## src/rtl/bnn_pkg.sv

```systemverilog
// Shared definitions for the 2-2-1 XNOR BNN datapath.
// Contents: parameter-word geometry (W, N_WT, N_B, AW), the ROM address map
// (weights from WT_BASE, biases from B_BASE), the parameter-loader FSM state
// type and the signed parameter word type.
package bnn_pkg;

  localparam int unsigned W       = 16;
  localparam int unsigned N_WT    = 6;
  localparam int unsigned N_B     = 3;
  localparam int unsigned AW      = 4;
  localparam int unsigned WT_BASE = 0;
  localparam int unsigned B_BASE  = N_WT;

  typedef enum logic [1:0] {
    IDLE  = 2'd0,
    FETCH = 2'd1,
    DRAIN = 2'd2,
    READY = 2'd3
  } ldr_state_t;

  typedef logic signed [W-1:0] param_t;

endpackage

```

## src/rtl/bnn_param_loader.sv

```systemverilog
// Parameter loader for the BNN core: streams the N_WT weights and N_B biases
// out of a single-port synchronous ROM (1-cycle read latency), buffers them and
// presents them in parallel, flagging params_valid only for a complete set.
// Ports:
//   Clk, Reset     clock and synchronous active-high reset
//   load_req       request a (re)load; ignored while a load is in progress
//   rom_en/addr    ROM read strobe and address (address holds when idle)
//   rom_data       ROM word, valid the cycle after rom_en
//   wt_out, b_out  buffered weights and biases
//   params_valid   complete set loaded and stable
//   busy           load in progress
//   load_done      one-cycle pulse as the final word is being captured
module bnn_param_loader #(
  parameter int unsigned W    = bnn_pkg::W,
  parameter int unsigned N_WT = bnn_pkg::N_WT,
  parameter int unsigned N_B  = bnn_pkg::N_B,
  parameter int unsigned AW   = bnn_pkg::AW
) (
  input  logic                Clk,
  input  logic                Reset,
  input  logic                load_req,
  output logic                rom_en,
  output logic [AW-1:0]       rom_addr,
  input  logic signed [W-1:0] rom_data,
  output logic signed [W-1:0] wt_out [N_WT],
  output logic signed [W-1:0] b_out  [N_B],
  output logic                params_valid,
  output logic                busy,
  output logic                load_done
);
  import bnn_pkg::*;

  localparam int unsigned BIAS_BASE = WT_BASE + N_WT;
  localparam logic [AW-1:0] LAST_ADDR = AW'(N_WT + N_B - 1);

  ldr_state_t          state_q, state_d;
  logic                rom_en_q, rom_en_d;
  logic [AW-1:0]       rom_addr_q, rom_addr_d;   // doubles as the fetch counter
  logic                cap_en_q, cap_en_d;
  logic [AW-1:0]       cap_addr_q, cap_addr_d;
  logic signed [W-1:0] wt_q [N_WT];
  logic signed [W-1:0] wt_d [N_WT];
  logic signed [W-1:0] b_q  [N_B];
  logic signed [W-1:0] b_d  [N_B];
  logic                valid_q, valid_d;
  logic                busy_q, busy_d;
  logic                done_q, done_d;

  // Sequencer: issue addresses 0..LAST_ADDR, then one drain cycle for the last word.
  always_comb begin
    state_d    = state_q;
    rom_en_d   = 1'b0;
    rom_addr_d = rom_addr_q;
    done_d     = 1'b0;
    case (state_q)
      IDLE, READY: begin
        if (load_req) begin
          state_d    = FETCH;
          rom_en_d   = 1'b1;
          rom_addr_d = '0;
        end
      end
      FETCH: begin
        if (rom_addr_q == LAST_ADDR) begin
          state_d = DRAIN;
          done_d  = 1'b1;
        end else begin
          rom_en_d   = 1'b1;
          rom_addr_d = rom_addr_q + AW'(1);
        end
      end
      DRAIN:   state_d = READY;
      default: state_d = IDLE;
    endcase
    busy_d  = (state_d == FETCH) || (state_d == DRAIN);
    valid_d = (state_d == READY);
  end

  // Capture: the read issued last cycle lands now; route it by its delayed address.
  always_comb begin
    cap_en_d   = rom_en_q;
    cap_addr_d = rom_addr_q;
    wt_d       = wt_q;
    b_d        = b_q;
    if (cap_en_q) begin
      for (int unsigned i = 0; i < N_WT; i++) begin
        if (cap_addr_q == AW'(WT_BASE + i)) wt_d[i] = rom_data;
      end
      for (int unsigned j = 0; j < N_B; j++) begin
        if (cap_addr_q == AW'(BIAS_BASE + j)) b_d[j] = rom_data;
      end
    end
  end

  always_ff @(posedge Clk) begin
    if (Reset) begin
      state_q    <= IDLE;
      rom_en_q   <= 1'b0;
      rom_addr_q <= '0;
      cap_en_q   <= 1'b0;
      cap_addr_q <= '0;
      wt_q       <= '{default: '0};
      b_q        <= '{default: '0};
      valid_q    <= 1'b0;
      busy_q     <= 1'b0;
      done_q     <= 1'b0;
    end else begin
      state_q    <= state_d;
      rom_en_q   <= rom_en_d;
      rom_addr_q <= rom_addr_d;
      cap_en_q   <= cap_en_d;
      cap_addr_q <= cap_addr_d;
      wt_q       <= wt_d;
      b_q        <= b_d;
      valid_q    <= valid_d;
      busy_q     <= busy_d;
      done_q     <= done_d;
    end
  end

  assign rom_en       = rom_en_q;
  assign rom_addr     = rom_addr_q;
  assign wt_out       = wt_q;
  assign b_out        = b_q;
  assign params_valid = valid_q;
  assign busy         = busy_q;
  assign load_done    = done_q;

endmodule

```

## config.mk

```make
export PLATFORM = asap7
export DESIGN_NAME = bnn_param_loader
export DESIGN_NICKNAME = d
export VERILOG_FILES = /design/src/rtl/bnn_pkg.sv /design/src/rtl/bnn_param_loader.sv
export SDC_FILE = /design/constraint.sdc
export NUM_CORES = 1
export LEC_CHECK = 0
export ABC_AREA = 1
export ABC_CLOCK_PERIOD_IN_PS = 305
export CAP_MARGIN = 0
export CORE_MARGIN = 1
export CORE_UTILIZATION = 64
export CORNER = TC
export DETAILED_ROUTE_END_ITERATION = 10
export DONT_BUFFER_PORTS = 1
export PLACE_DENSITY = 0.82
export SYNTH_ARGS = -nofsm -noshare
export SYNTH_HDL_FRONTEND = slang
export SYNTH_SLANG_ARGS = --single-unit
```

## constraint.sdc

```tcl
# times in ps, capacitances in fF
create_clock -name Clk -period 305 [get_ports Clk]
set_clock_uncertainty 20 [all_clocks]
set_input_delay 45.75 -clock Clk [delete_from_list [all_inputs] [get_ports Clk]]
set_output_delay 45.75 -clock Clk [all_outputs]
set_load 2 [all_outputs]
```

==> results of run 1 <==
cells by family after synthesis:
kind of cell | count (synthesis)
compound gates | 301
flops | 159
buf+inv | 262
simple gates | 174
worst max path at each step:
stage                              from         end  slack, ps  cells after the start
after detailed placement  cap_addr_q[3]  wt_out[45]         41                      4
after global routing      cap_addr_q[1]  wt_out[58]         -6                      8
after floorplan              state_q[1]      rom_en         79                      5
after global placement    cap_addr_q[3]  wt_out[46]         48                      4
final                             Reset  state_q[0]        -24                      5
after CTS                 cap_addr_q[1]  wt_out[52]          6                      8
stage by stage:
step	power, mW	setup TNS [ps]	worst slack, ps
finish	1.323	-166.6	-23.82
global route	1.346	-17.40	-6.283
floorplan	0.7248	0	78.73
global placement	0.6840	0	47.91
detailed placement	0.6849	0	40.63
CTS	1.303	0	5.646
critical path, stage by stage:
cell and delay [ps]:
BUFx8 43, AOI211x1 59, BUFx2 36, BUFx2 18, BUFx2 18
per-layer routing:
layer  up-vias  part of all wire
M7           -                 0
M6           0                 0
M5           0             0.040
M4         125              0.12
M3         559              0.50
M2        4580              0.34
M1        3160                 -
sequential cells by signal, summed over array words and instances, names as in the netlist:
name          flops
rom_en            1
state_q           2
load_done         1
busy              1
rom_addr          4
cap_addr_q        4
params_valid      1
cap_en_q          1
wt_out           96
b_out            48
cell type report:
class | count | area, um2
Clock inverter | 7 | 0.9040
Inverter | 167 | 7.421
Fill cell | 850 | 47.47
Tap cell | 100 | 2.916
Sequential cell | 159 | 46.36
Multi-Input combinational cell | 475 | 58.22
Clock buffer | 24 | 5.030
Timing Repair Buffer | 209 | 16.84
power groups by stage:
stage	clock [mW]	sequential [mW]	combinational (mW)
after floorplan	0	0.650	0.0751
after global placement	0	0.650	0.0336
after detailed placement	0	0.650	0.0345
after CTS	0.606	0.630	0.0670
after global routing	0.627	0.629	0.0897
final	0.606	0.630	0.0870
cells in the final DEF (no fill, tap or decap):
| cell | instances |
|---|---|
| NOR2x1 | 8 |
| INVx5 | 5 |
| INVx3 | 2 |
| CKINVDCx5p33 | 1 |
| INVx1 | 160 |
| AND2x6 | 1 |
| DFFHQNx1 | 159 |
| BUFx10 | 22 |
| NAND3x1 | 146 |
| AND2x2 | 1 |
| AO21x1 | 114 |
| AND3x2 | 1 |
| AND3x4 | 1 |
| OR4x1 | 1 |
| OAI22x1 | 1 |
| NAND2x1 | 8 |
| BUFx2 | 187 |
| AOI21x1 | 149 |
| BUFx6f | 13 |
| NAND3x2 | 1 |
| AOI211x1 | 1 |
| OA21x2 | 1 |
| BUFx3 | 6 |
| OAI21x1 | 34 |
| AND2x4 | 1 |
| BUFx24 | 2 |
| INVx2 | 6 |
| BUFx8 | 2 |
| OR2x2 | 1 |
| AND3x1 | 4 |
| OA211x2 | 1 |
| BUFx4 | 1 |
what timing repair did:
item	4_1_cts	5_1_grt
setup endpoints to repair	0	12
hold endpoints to repair	159	103
resized for setup	0	11
hold buffers	191	4
==> out/metrics.csv, run 1 <==
stage,metric,value,unit
timing,Slew @ Worst Pin,523.0,ps
logic_synthesis,most frequent cells after synthesis,"INVx1, DFFHQNx1, AOI21x1",
logic_synthesis,library cells used by synthesis,25,
final_layout,ANT cells,0,
logic_synthesis,largest cells by area after synthesis,"DFFHQNx1, NAND3x1, AOI21x1, AO21x1, INVx1",
cts,clock sinks,159,
pwr,Leak,132.3,nW
timing,Setup-failing EPs final,13,
floorplanning,Top-Level Pins,171,
pwr,switching part of the total,0.2410,
setup_path,Critical Path RT,360,ps
global_route,first-pass GRT wire length,4048,um
floorplanning,core area,185.2,um2
logic_synthesis,synthesized-area fraction occupied by adder cells,0,
floorplanning,Die H,15.79,um
routing,via/cell ratio,7.383,
min_path,Hold EP,params_valid,
floorplanning,Initial Utilization,0.6569,
final_layout,NumNets Final,1048,
logic_synthesis,Most used DFF post-synth,DFFHQNx1,
cts,CTS tree,built,
global_route,total gr overflow,0,
cts,postcts setup bufs,0,
logic_synthesis,Syn Nets,915,
logic_synthesis,Synth area leader,DFFHQNx1,
cts,CTS clock-pin slew for the worst setup and hold paths,17,ps
routing,via count,8424,
pwr,sequential power share,0.476,
logic_synthesis,post-synthesis compound-gate area fraction,0.2619,
logic_synthesis,post-synth top area share,0.3812,
routing,DRC,0,
run,Max-Cap Viols,0,
setup_path,startpoint of the worst-slack reg-to-reg timing path,cap_en_q,
logic_synthesis,Simple-Gate Fraction of Synth Area,0.2143,
logic_synthesis,asr flop ratio synth,0,
global_route,M3 usage,0.2640,
global_route,GR Layer Usage M2,0.2830,
global_route,largest net degree at the start of global routing,153,
setup_path,Crit. End Element,flip-flop,
timing,Rel. slew slack,-0.6343,
floorplanning,Die Footprint,249.2,um2
logic_synthesis,most frequent cell after synthesis,INVx1,
logic_synthesis,synthesized area,121.6,um2
routing,Final ANT Viol Nets,0,
timing,Max Slew Vio Count,67,
run_status,status,finished with violations,
pwr,Psw,318.9,uW
global_route,global routing's busiest layer,M2,
run_status,failing checks,"max-slew violations, negative setup slack",
setup_path,"Max FO, Critical Path",102,
final_layout,Finished Core Util,0.7436,
pwr,Clock power frac,0.458,
routing,drt wl/cell,2.339,um
logic_synthesis,XOR/XNOR Fraction of Synth Area,0,
final_layout,share of cells above drive strength 1,0.2459,
placed_design,dpl hpwl,1612,um
setup_path,crit path DAT,384,ps
timing,setup ws final,-23.82,ps
min_path,hold_sp,load_req,
routing,DRT Pass-1 Iters,3,
floorplanning,# rows,50,
pwr,VDD IR max,4004,uV
routing,M2 wire length,910,um
timing,Max Fclk,3041,MHz
logic_synthesis,YS warnings,1,
pwr,internal power,1.004,mW
cts,CTS root buf,BUFx4,
placed_design,# port buffers,0,
min_path,Hold Path Class,in -> reg,
global_route,total track usage,0.1294,
pwr,Pwr per Cell Area,9609,mW/mm2
placed_design,placed cell count,919,
routing,Total Wirelength,2669,um
setup_path,startpoint types,input pin,
cts,CTS Buf Count,17,
timing,min Tclk post-route,328.8,ps
timing,hold slack,2.074,ps
final_layout,final cell count without fillers,1141,
timing,RSZ-0062 raised after global routing,yes,
min_path,Hold Crit Depth,4,
timing,Tcrit/Tclk final,1.078,
floorplanning,Die Wd,15.79,um
cts,"Clk Latency, worst-skew pair",85,ps
setup_path,kind of critical path,in -> reg,
logic_synthesis,Post-Syn Instances,896,
pwr,Logic pwr share,0.066,
routing,DR WL M3,1330,um
placed_design,Placed Area,117.1,um2
cts,H-tree levels,4,
cts,clk buf depth,2,
setup_path,R2R Path End,wt_out[82],
global_route,M4 usage in global routing,0.05009,
placed_design,gpl congestion,0.5455,
logic_synthesis,sequential-to-total area share from yosys stat,0.3812,
logic_synthesis,#FFs+latches synth,159,
final_layout,Syn-to-layout area delta,13.20,%
setup_path,FF-to-FF setup slack,-9,ps
timing,Hold Fails Final Rpt,0,
final_layout,design area,137.7,um2
setup_path,R2R depth,8,
routing,DR WL M4,320,um
logic_synthesis,largest family of logic cells by synthesized area,compound AO/OA/AOI/OAI gates,
routing,First DRT Iteration DRCs,220,
global_route,number of global-route vias before repair,7888,
logic_synthesis,"Avg Cell Area, Syn",0.1358,um2
(Power assumes the default switching activity.)
==> run 2: changes to the inputs <==
--- a/config.mk
+++ b/config.mk
@@ -6,14 +6,14 @@
 export NUM_CORES = 1
 export LEC_CHECK = 0
 export ABC_AREA = 1
-export ABC_CLOCK_PERIOD_IN_PS = 305
+export ABC_CLOCK_PERIOD_IN_PS = 420
 export CAP_MARGIN = 0
 export CORE_MARGIN = 1
-export CORE_UTILIZATION = 64
+export CORE_UTILIZATION = 65
 export CORNER = TC
 export DETAILED_ROUTE_END_ITERATION = 10
 export DONT_BUFFER_PORTS = 1
-export PLACE_DENSITY = 0.82
+export PLACE_DENSITY = 0.95
 export SYNTH_ARGS = -nofsm -noshare
 export SYNTH_HDL_FRONTEND = slang
 export SYNTH_SLANG_ARGS = --single-unit
==> constraint.sdc (replaced) <==
# times in ps, capacitances in fF
create_clock -name Clk -period 420 [get_ports Clk]
set_clock_uncertainty 20 [all_clocks]
set_input_delay 63 -clock Clk [delete_from_list [all_inputs] [get_ports Clk]]
set_output_delay 63 -clock Clk [all_outputs]
set_load 2 [all_outputs]
==> run 2 against run 1 <==
  * Sequential share of layout area is 3.9 points higher
  * Global-route usage decreased by 0.96 points
  * The flow now finishes without violations
  * Design area fell by 10%
  * Critical path type is now reg -> reg
  * Non-clock buffer count shrank 174
  * Total power shrank 31%
==> out/metrics.csv, run 2 (synthesis gave the netlist of run 1 again) <==
stage,metric,value,unit,change
run_status,status,completed,,
final_layout,FF/Latch Area,46.36,um2,unchanged
global_route,first-pass GRT wire length,3690,um,-8.8%
floorplanning,Initial Utilization,0.6621,,+0.005214
timing,Max Fclk,3327,MHz,
timing,Tcrit/Tclk final,0.7157,,
routing,First DRT Iteration DRCs,261,,+19%
final_layout,multi-input logic area,57.93,um2,-0.50%
cts,clock sinks,159,,unchanged
cts,CTS tree,built,,
global_route,largest net degree at the start of global routing,153,,unchanged
final_layout,ANT cells,0,,unchanged
global_route,number of global-route vias before repair,6766,,-14%
routing,drt wl/cell,2.541,um,+8.6%
cts,clk buf depth,2,,unchanged
floorplanning,core area,183.7,um2,-0.79%
floorplanning,Die Footprint,245.8,um2,-1.4%
setup_path,R2R depth,5,,-3
cts,postcts setup bufs,0,,unchanged
timing,RSZ-0062 raised after global routing,no,,
routing,M2 wire length,802,um,-12%
routing,DR WL M4,358,um,+12%
routing,DR WL M3,1213,um,-8.8%
timing,Rel. slew slack,0.5026,,+1.137
cts,CTS clock-pin slew for the worst setup and hold paths,17,ps,about the same
setup_path,CP max stage cell,DFFHQNx1,,
routing,via/cell ratio,7.937,,+7.5%
setup_path,startpoint types,flip-flop,,
final_layout,fillcell total,824,,-3.1%
min_path,Hold Path Class,in -> reg,,
timing,Slew @ Worst Pin,159.2,ps,-363.8 ps
floorplanning,Die Wd,15.68,um,-0.68%
setup_path,CP max stage delay,63,ps,+5 ps
routing,via count,7667,,-9.0%
final_layout,Finished Core Util,0.6717,,-0.07195
routing,DRC,0,,unchanged
cts,"Clk Latency, worst-skew pair",84,ps,about the same
placed_design,Placed Area,115.9,um2,-1.0%
global_route,total track usage,0.1198,,-0.009552
floorplanning,Die H,15.68,um,-0.68%
final_layout,Syn-to-layout area delta,1.439,%,
timing,Max Slew Vio Count,0,,-100%
final_layout,NumNets Final,874,,-17%
placed_design,dpl hpwl,1521,um,-5.6%
cts,H-tree levels,4,,unchanged
cts,CTS Buf Count,17,,unchanged
floorplanning,# rows,50,,unchanged
routing,Total Wirelength,2455,um,-8.0%
setup_path,Critical Path RT,479,ps,+119 ps
placed_design,# port buffers,0,,unchanged
final_layout,design area,123.4,um2,-10%
global_route,total gr overflow,0,,unchanged
floorplanning,Top-Level Pins,171,,unchanged
routing,DRT Pass-1 Iters,4,,+1
timing,setup_tns,0,ps,+166.6 ps
timing,Setup-failing EPs final,0,,-13
run,Max-Cap Viols,0,,unchanged
final_layout,max reg flops,96,,unchanged
setup_path,"Max FO, Critical Path",47,,-54%
final_layout,"commonest non-fill, non-tap cell in the layout",INVx1,,
pwr,Leak,105.9,nW,-20%
timing,min Tclk post-route,300.6,ps,
timing,Hold Fails Final Rpt,0,,unchanged
routing,Final ANT Viol Nets,0,,unchanged
final_layout,share of cells above drive strength 1,0.09007,,-0.1558
cts,CTS root buf,BUFx4,,
timing,hold slack,7.361,ps,+5.287 ps
final_layout,"commonest cells after routing, fill and taps aside","INVx1, DFFHQNx1, AOI21x1",,
pwr,Pwr per Cell Area,7376,mW/mm2,-23%
placed_design,gpl congestion,0.5411,,-0.81%
setup_path,Crit. End Element,flip-flop,,
setup_path,crit path DAT,359,ps,-24 ps
setup_path,crit path cell chain,AND2x4 -> BUFx6f -> NAND3x1 -> AOI21x1 -> BUFx2,,
cts,Hold Buf Count CTS,19,,-90%
min_path,Hold Crit Depth,3,,-1
pwr,VDD IR max,3283,uV,-18%
setup_path,kind of critical path,reg -> reg,,
==> run 2: cell types whose count changed in the layout (fill, tap and decap cells not counted), moves of 2 or more <==
cell,previous run,this run
BUFx4f,0,3
INVx5,5,1
BUFx3,6,8
BUFx10,22,17
AND3x1,4,6
BUFx6f,13,4
BUFx2,187,25
==> run 2: final timing paths <==
kind	start	to	slack, ps
setup reg to reg	cap_addr_q[3]	wt_out[86]	119
setup / recovery	cap_addr_q[3]	wt_out[86]	119
hold / removal	Reset	wt_out[57]	7
hold reg to reg	rom_en	cap_en_q	35
==> run 2: cell type report <==
type,count,area share
sequential,159,0.3758
multi-input combinational,475,0.4695
tap,100,0.02363
inverter,167,0.06014
clock inverter,3,0.002009
timing repair buffer,35,0.03072
clock buffer,27,0.03828
==> run 2: worst max-delay path, delay by kind of cell (launching register included) <==
family | cells | cell delay (ps)
and+or+nand+nor | 2 | 101
AOI/OAI and AO/OA | 1 | 16
DFF | 1 | 63
buffers and inverters | 2 | 77
==> run 2: layer usage <==
layer,part of all wire,global-route usage
M6,0,0
M4,0.15,0.05403
M5,0.033,0.02667
M7,0,0
M2,0.33,0.2663
M3,0.49,0.2379
==> run 2: through the flow <==
step                      power (mW)  setup slack [ps]  instances
after floorplan               0.5264             193.7        896
after global placement        0.4966             137.4        913
after detailed placement      0.4969             132.7        913
after CTS                     0.9065             114.0        962
after global routing          0.9263             110.5        966
final                         0.9101             119.4        966
==> run 2: power breakdown <==
part           internal [mW]  leakage (nW)  switching [mW]  total (mW)
Combinational         0.0121          64.0          0.0455      0.0577
Sequential             0.455          34.8         0.00293       0.458
Clock                  0.227          7.09           0.167       0.395
Total                  0.694           106           0.216       0.910
==> run 3: changes to the inputs <==
--- a/config.mk
+++ b/config.mk
@@ -6,14 +6,14 @@
 export NUM_CORES = 1
 export LEC_CHECK = 0
 export ABC_AREA = 1
-export ABC_CLOCK_PERIOD_IN_PS = 420
+export ABC_CLOCK_PERIOD_IN_PS = 250
 export CAP_MARGIN = 0
 export CORE_MARGIN = 1
-export CORE_UTILIZATION = 65
+export CORE_UTILIZATION = 57
 export CORNER = TC
 export DETAILED_ROUTE_END_ITERATION = 10
 export DONT_BUFFER_PORTS = 1
-export PLACE_DENSITY = 0.95
+export PLACE_DENSITY = 0.89
 export SYNTH_ARGS = -nofsm -noshare
 export SYNTH_HDL_FRONTEND = slang
 export SYNTH_SLANG_ARGS = --single-unit
==> constraint.sdc (replaced) <==
# times in ps, capacitances in fF
create_clock -name Clk -period 250 [get_ports Clk]
set_clock_uncertainty 20 [all_clocks]
set_input_delay 37.5 -clock Clk [delete_from_list [all_inputs] [get_ports Clk]]
set_output_delay 37.5 -clock Clk [all_outputs]
set_load 2 [all_outputs]
==> run 3 against run 2 <==
  * The run now ends with negative hold slack, max-slew violations unresolved
  * Total power is 85% higher
  * First-iteration DRC count is 9.6% lower
  * Final cell count is 6.0% higher
  * Critical path depth is 1 higher
  * Sequential power is 68% higher
  * Setup slack worse by 120 ps
  * Die area is 12% higher
  * Global-route usage is 1.2 points lower
  * Clock power is 110% higher
  * Sequential share of layout area is 1.8 points lower
  * Critical path type unchanged
==> out/metrics.csv, run 3 (synthesis gave the netlist of run 1 again) <==
stage,metric,value,unit,change
run_status,status,finished with violations,,
run_status,failing checks,"negative hold slack, max-slew violations",,
timing,min Tclk post-route,248.9,ps,-51.70 ps
cts,CTS Buf Count,17,,unchanged
cts,"Clk Latency, worst-skew pair",87,ps,+3 ps
setup_path,startpoint types,flip-flop,,
floorplanning,Top-Level Pins,171,,unchanged
final_layout,Syn-to-layout area delta,6.640,%,
global_route,total gr overflow,0,,unchanged
floorplanning,# rows,53,,+6.0%
routing,Total Wirelength,2525,um,+2.9%
min_path,Hold Path Class,in -> reg,,
timing,Max Slew Vio Count,111,,+111
routing,DR WL M4,327,um,-8.7%
cts,CTS clock-pin slew for the worst setup and hold paths,16,ps,about the same
final_layout,ANT cells,0,,unchanged
final_layout,multi-input logic area,57.97,um2,about the same
global_route,number of global-route vias before repair,6872,,+1.6%
setup_path,R2R depth,6,,+1
timing,Slew @ Worst Pin,592.1,ps,+433.0 ps
timing,Max Fclk,4018,MHz,+21%
global_route,total track usage,0.1080,,-0.01182
timing,setup_tns,0,ps,unchanged
min_path,Hold Crit Depth,1,,-2
global_route,first-pass GRT wire length,3797,um,+2.9%
final_layout,FF/Latch Area,46.38,um2,about the same
cts,clk buf depth,2,,unchanged
final_layout,max reg flops,96,,unchanged
pwr,VDD IR max,5703,uV,+74%
floorplanning,core area,208.6,um2,+14%
timing,setup ws final,1.116,ps,-118.3 ps
floorplanning,Die Footprint,275.8,um2,+12%
floorplanning,Die Wd,16.61,um,+5.9%
pwr,Leak,119.2,nW,+13%
floorplanning,Initial Utilization,0.5830,,-0.07912
routing,DR WL M3,1202,um,-0.91%
routing,via/cell ratio,7.591,,-4.4%
timing,RSZ-0062 raised after global routing,no,,
setup_path,kind of critical path,reg -> reg,,
cts,clock sinks,159,,unchanged
cts,H-tree levels,4,,unchanged
run,Max-Cap Viols,0,,unchanged
routing,DRC,0,,unchanged
routing,First DRT Iteration DRCs,236,,-9.6%
pwr,Pwr per Cell Area,12970,mW/mm2,+76%
routing,via count,7773,,+1.4%
final_layout,fillcell total,997,,+21%
global_route,largest net degree at the start of global routing,153,,unchanged
placed_design,# port buffers,0,,unchanged
placed_design,dpl hpwl,1592,um,+4.7%
pwr,PnR Total Power,1.683,mW,+85%
timing,Rel. slew slack,-0.8503,,-1.353
final_layout,share of cells above drive strength 1,0.1492,,+0.05917
timing,Setup-failing EPs final,0,,unchanged
setup_path,crit path DAT,300,ps,-59 ps
final_layout,NumNets Final,924,,+5.7%
placed_design,gpl congestion,0.5468,,+1.1%
final_layout,"commonest non-fill, non-tap cell in the layout",DFFHQNx1,,
floorplanning,Die H,16.61,um,+5.9%
timing,Tcrit/Tclk final,0.9955,,+0.2799
routing,DRT Pass-1 Iters,4,,unchanged
routing,Final ANT Viol Nets,0,,unchanged
placed_design,worst slack at placement,20.39,ps,-112.3 ps
final_layout,"commonest cells after routing, fill and taps aside","DFFHQNx1, INVx1, AOI21x1",,
cts,CTS tree,built,,
timing,hold slack,-70.65,ps,-78.01 ps
timing,Hold Fails Final Rpt,89,,+89
setup_path,"Max FO, Critical Path",24,,-49%
setup_path,Critical Path RT,301,ps,-177 ps
cts,CTS root buf,BUFx4,,
routing,drt wl/cell,2.466,um,-3.0%
setup_path,Crit. End Element,flip-flop,,
routing,M2 wire length,927,um,+16%
## run 3: cell type report
type                    instances  area share
clock buffers                  31     0.05002
repair buffers                 85     0.06328
clock inverters                 1   0.0008992
well taps                     106     0.02383
multi-input cells             475      0.4469
inverters                     167     0.05755
flip-flops and latches        159      0.3575
## run 3: critical path, cell delays in order (launching register included)
cell      delay (ps)
DFFHQNx1          60
INVx2             14
AND2x4            27
BUFx6f            33
AO21x1            31
AOI21x1           13
BUFx2             33
## run 3: path summary, 6_finish.rpt
kind / startpoint / endpoint / slack, ps
setup / recovery: cap_addr_q[2] / wt_out[3] / 1
hold / removal: Reset / rom_addr[2] / -71
setup reg to reg: cap_addr_q[2] / wt_out[3] / 1
hold reg to reg: wt_out[60] / wt_out[60] / 46
## run 3: where the power goes
group	internal, mW	leakage [nW]	switching, mW
Combinational	0.0229	74.4	0.0602
Sequential	0.763	34.9	0.00446
Clock	0.540	9.89	0.291
## run 3: metrics by stage
| stage | instance area, um2 | hold slack, ps | util | cells |
|---|---|---|---|---|
| 2_1_floorplan | 121.6 | 32.89 | - | 896 |
| 3_3_place_gp | 118.2 | 24.41 | 0.5667 | 931 |
| 3_5_place_dp | 118.2 | 25.18 | 0.5667 | 931 |
| 4_1_cts | 128.9 | -65.23 | 0.6177 | 1018 |
| 5_1_grt | 129.7 | -73.64 | 0.6217 | 1024 |
| 6_report | 129.7 | -70.65 | 0.6217 | 1024 |
## run 3: what timing repair did
item                       CTS  global route
setup endpoints to repair    1            34
hold endpoints to repair   159           147
gates cloned                 0             3
pin swaps                    0             2
gates resized for setup      1            12
hold buffers                55             2
setup buffers                0             1
## run 3: routing by layer
layer,global-route usage,up-vias,part of all wire
M5,0.02374,0,0.027
M6,0,0,0
M3,0.2034,520,0.48
M4,0.04291,98,0.13
M1,-,2914,-
M2,0.2596,4241,0.37
M7,0,-,0
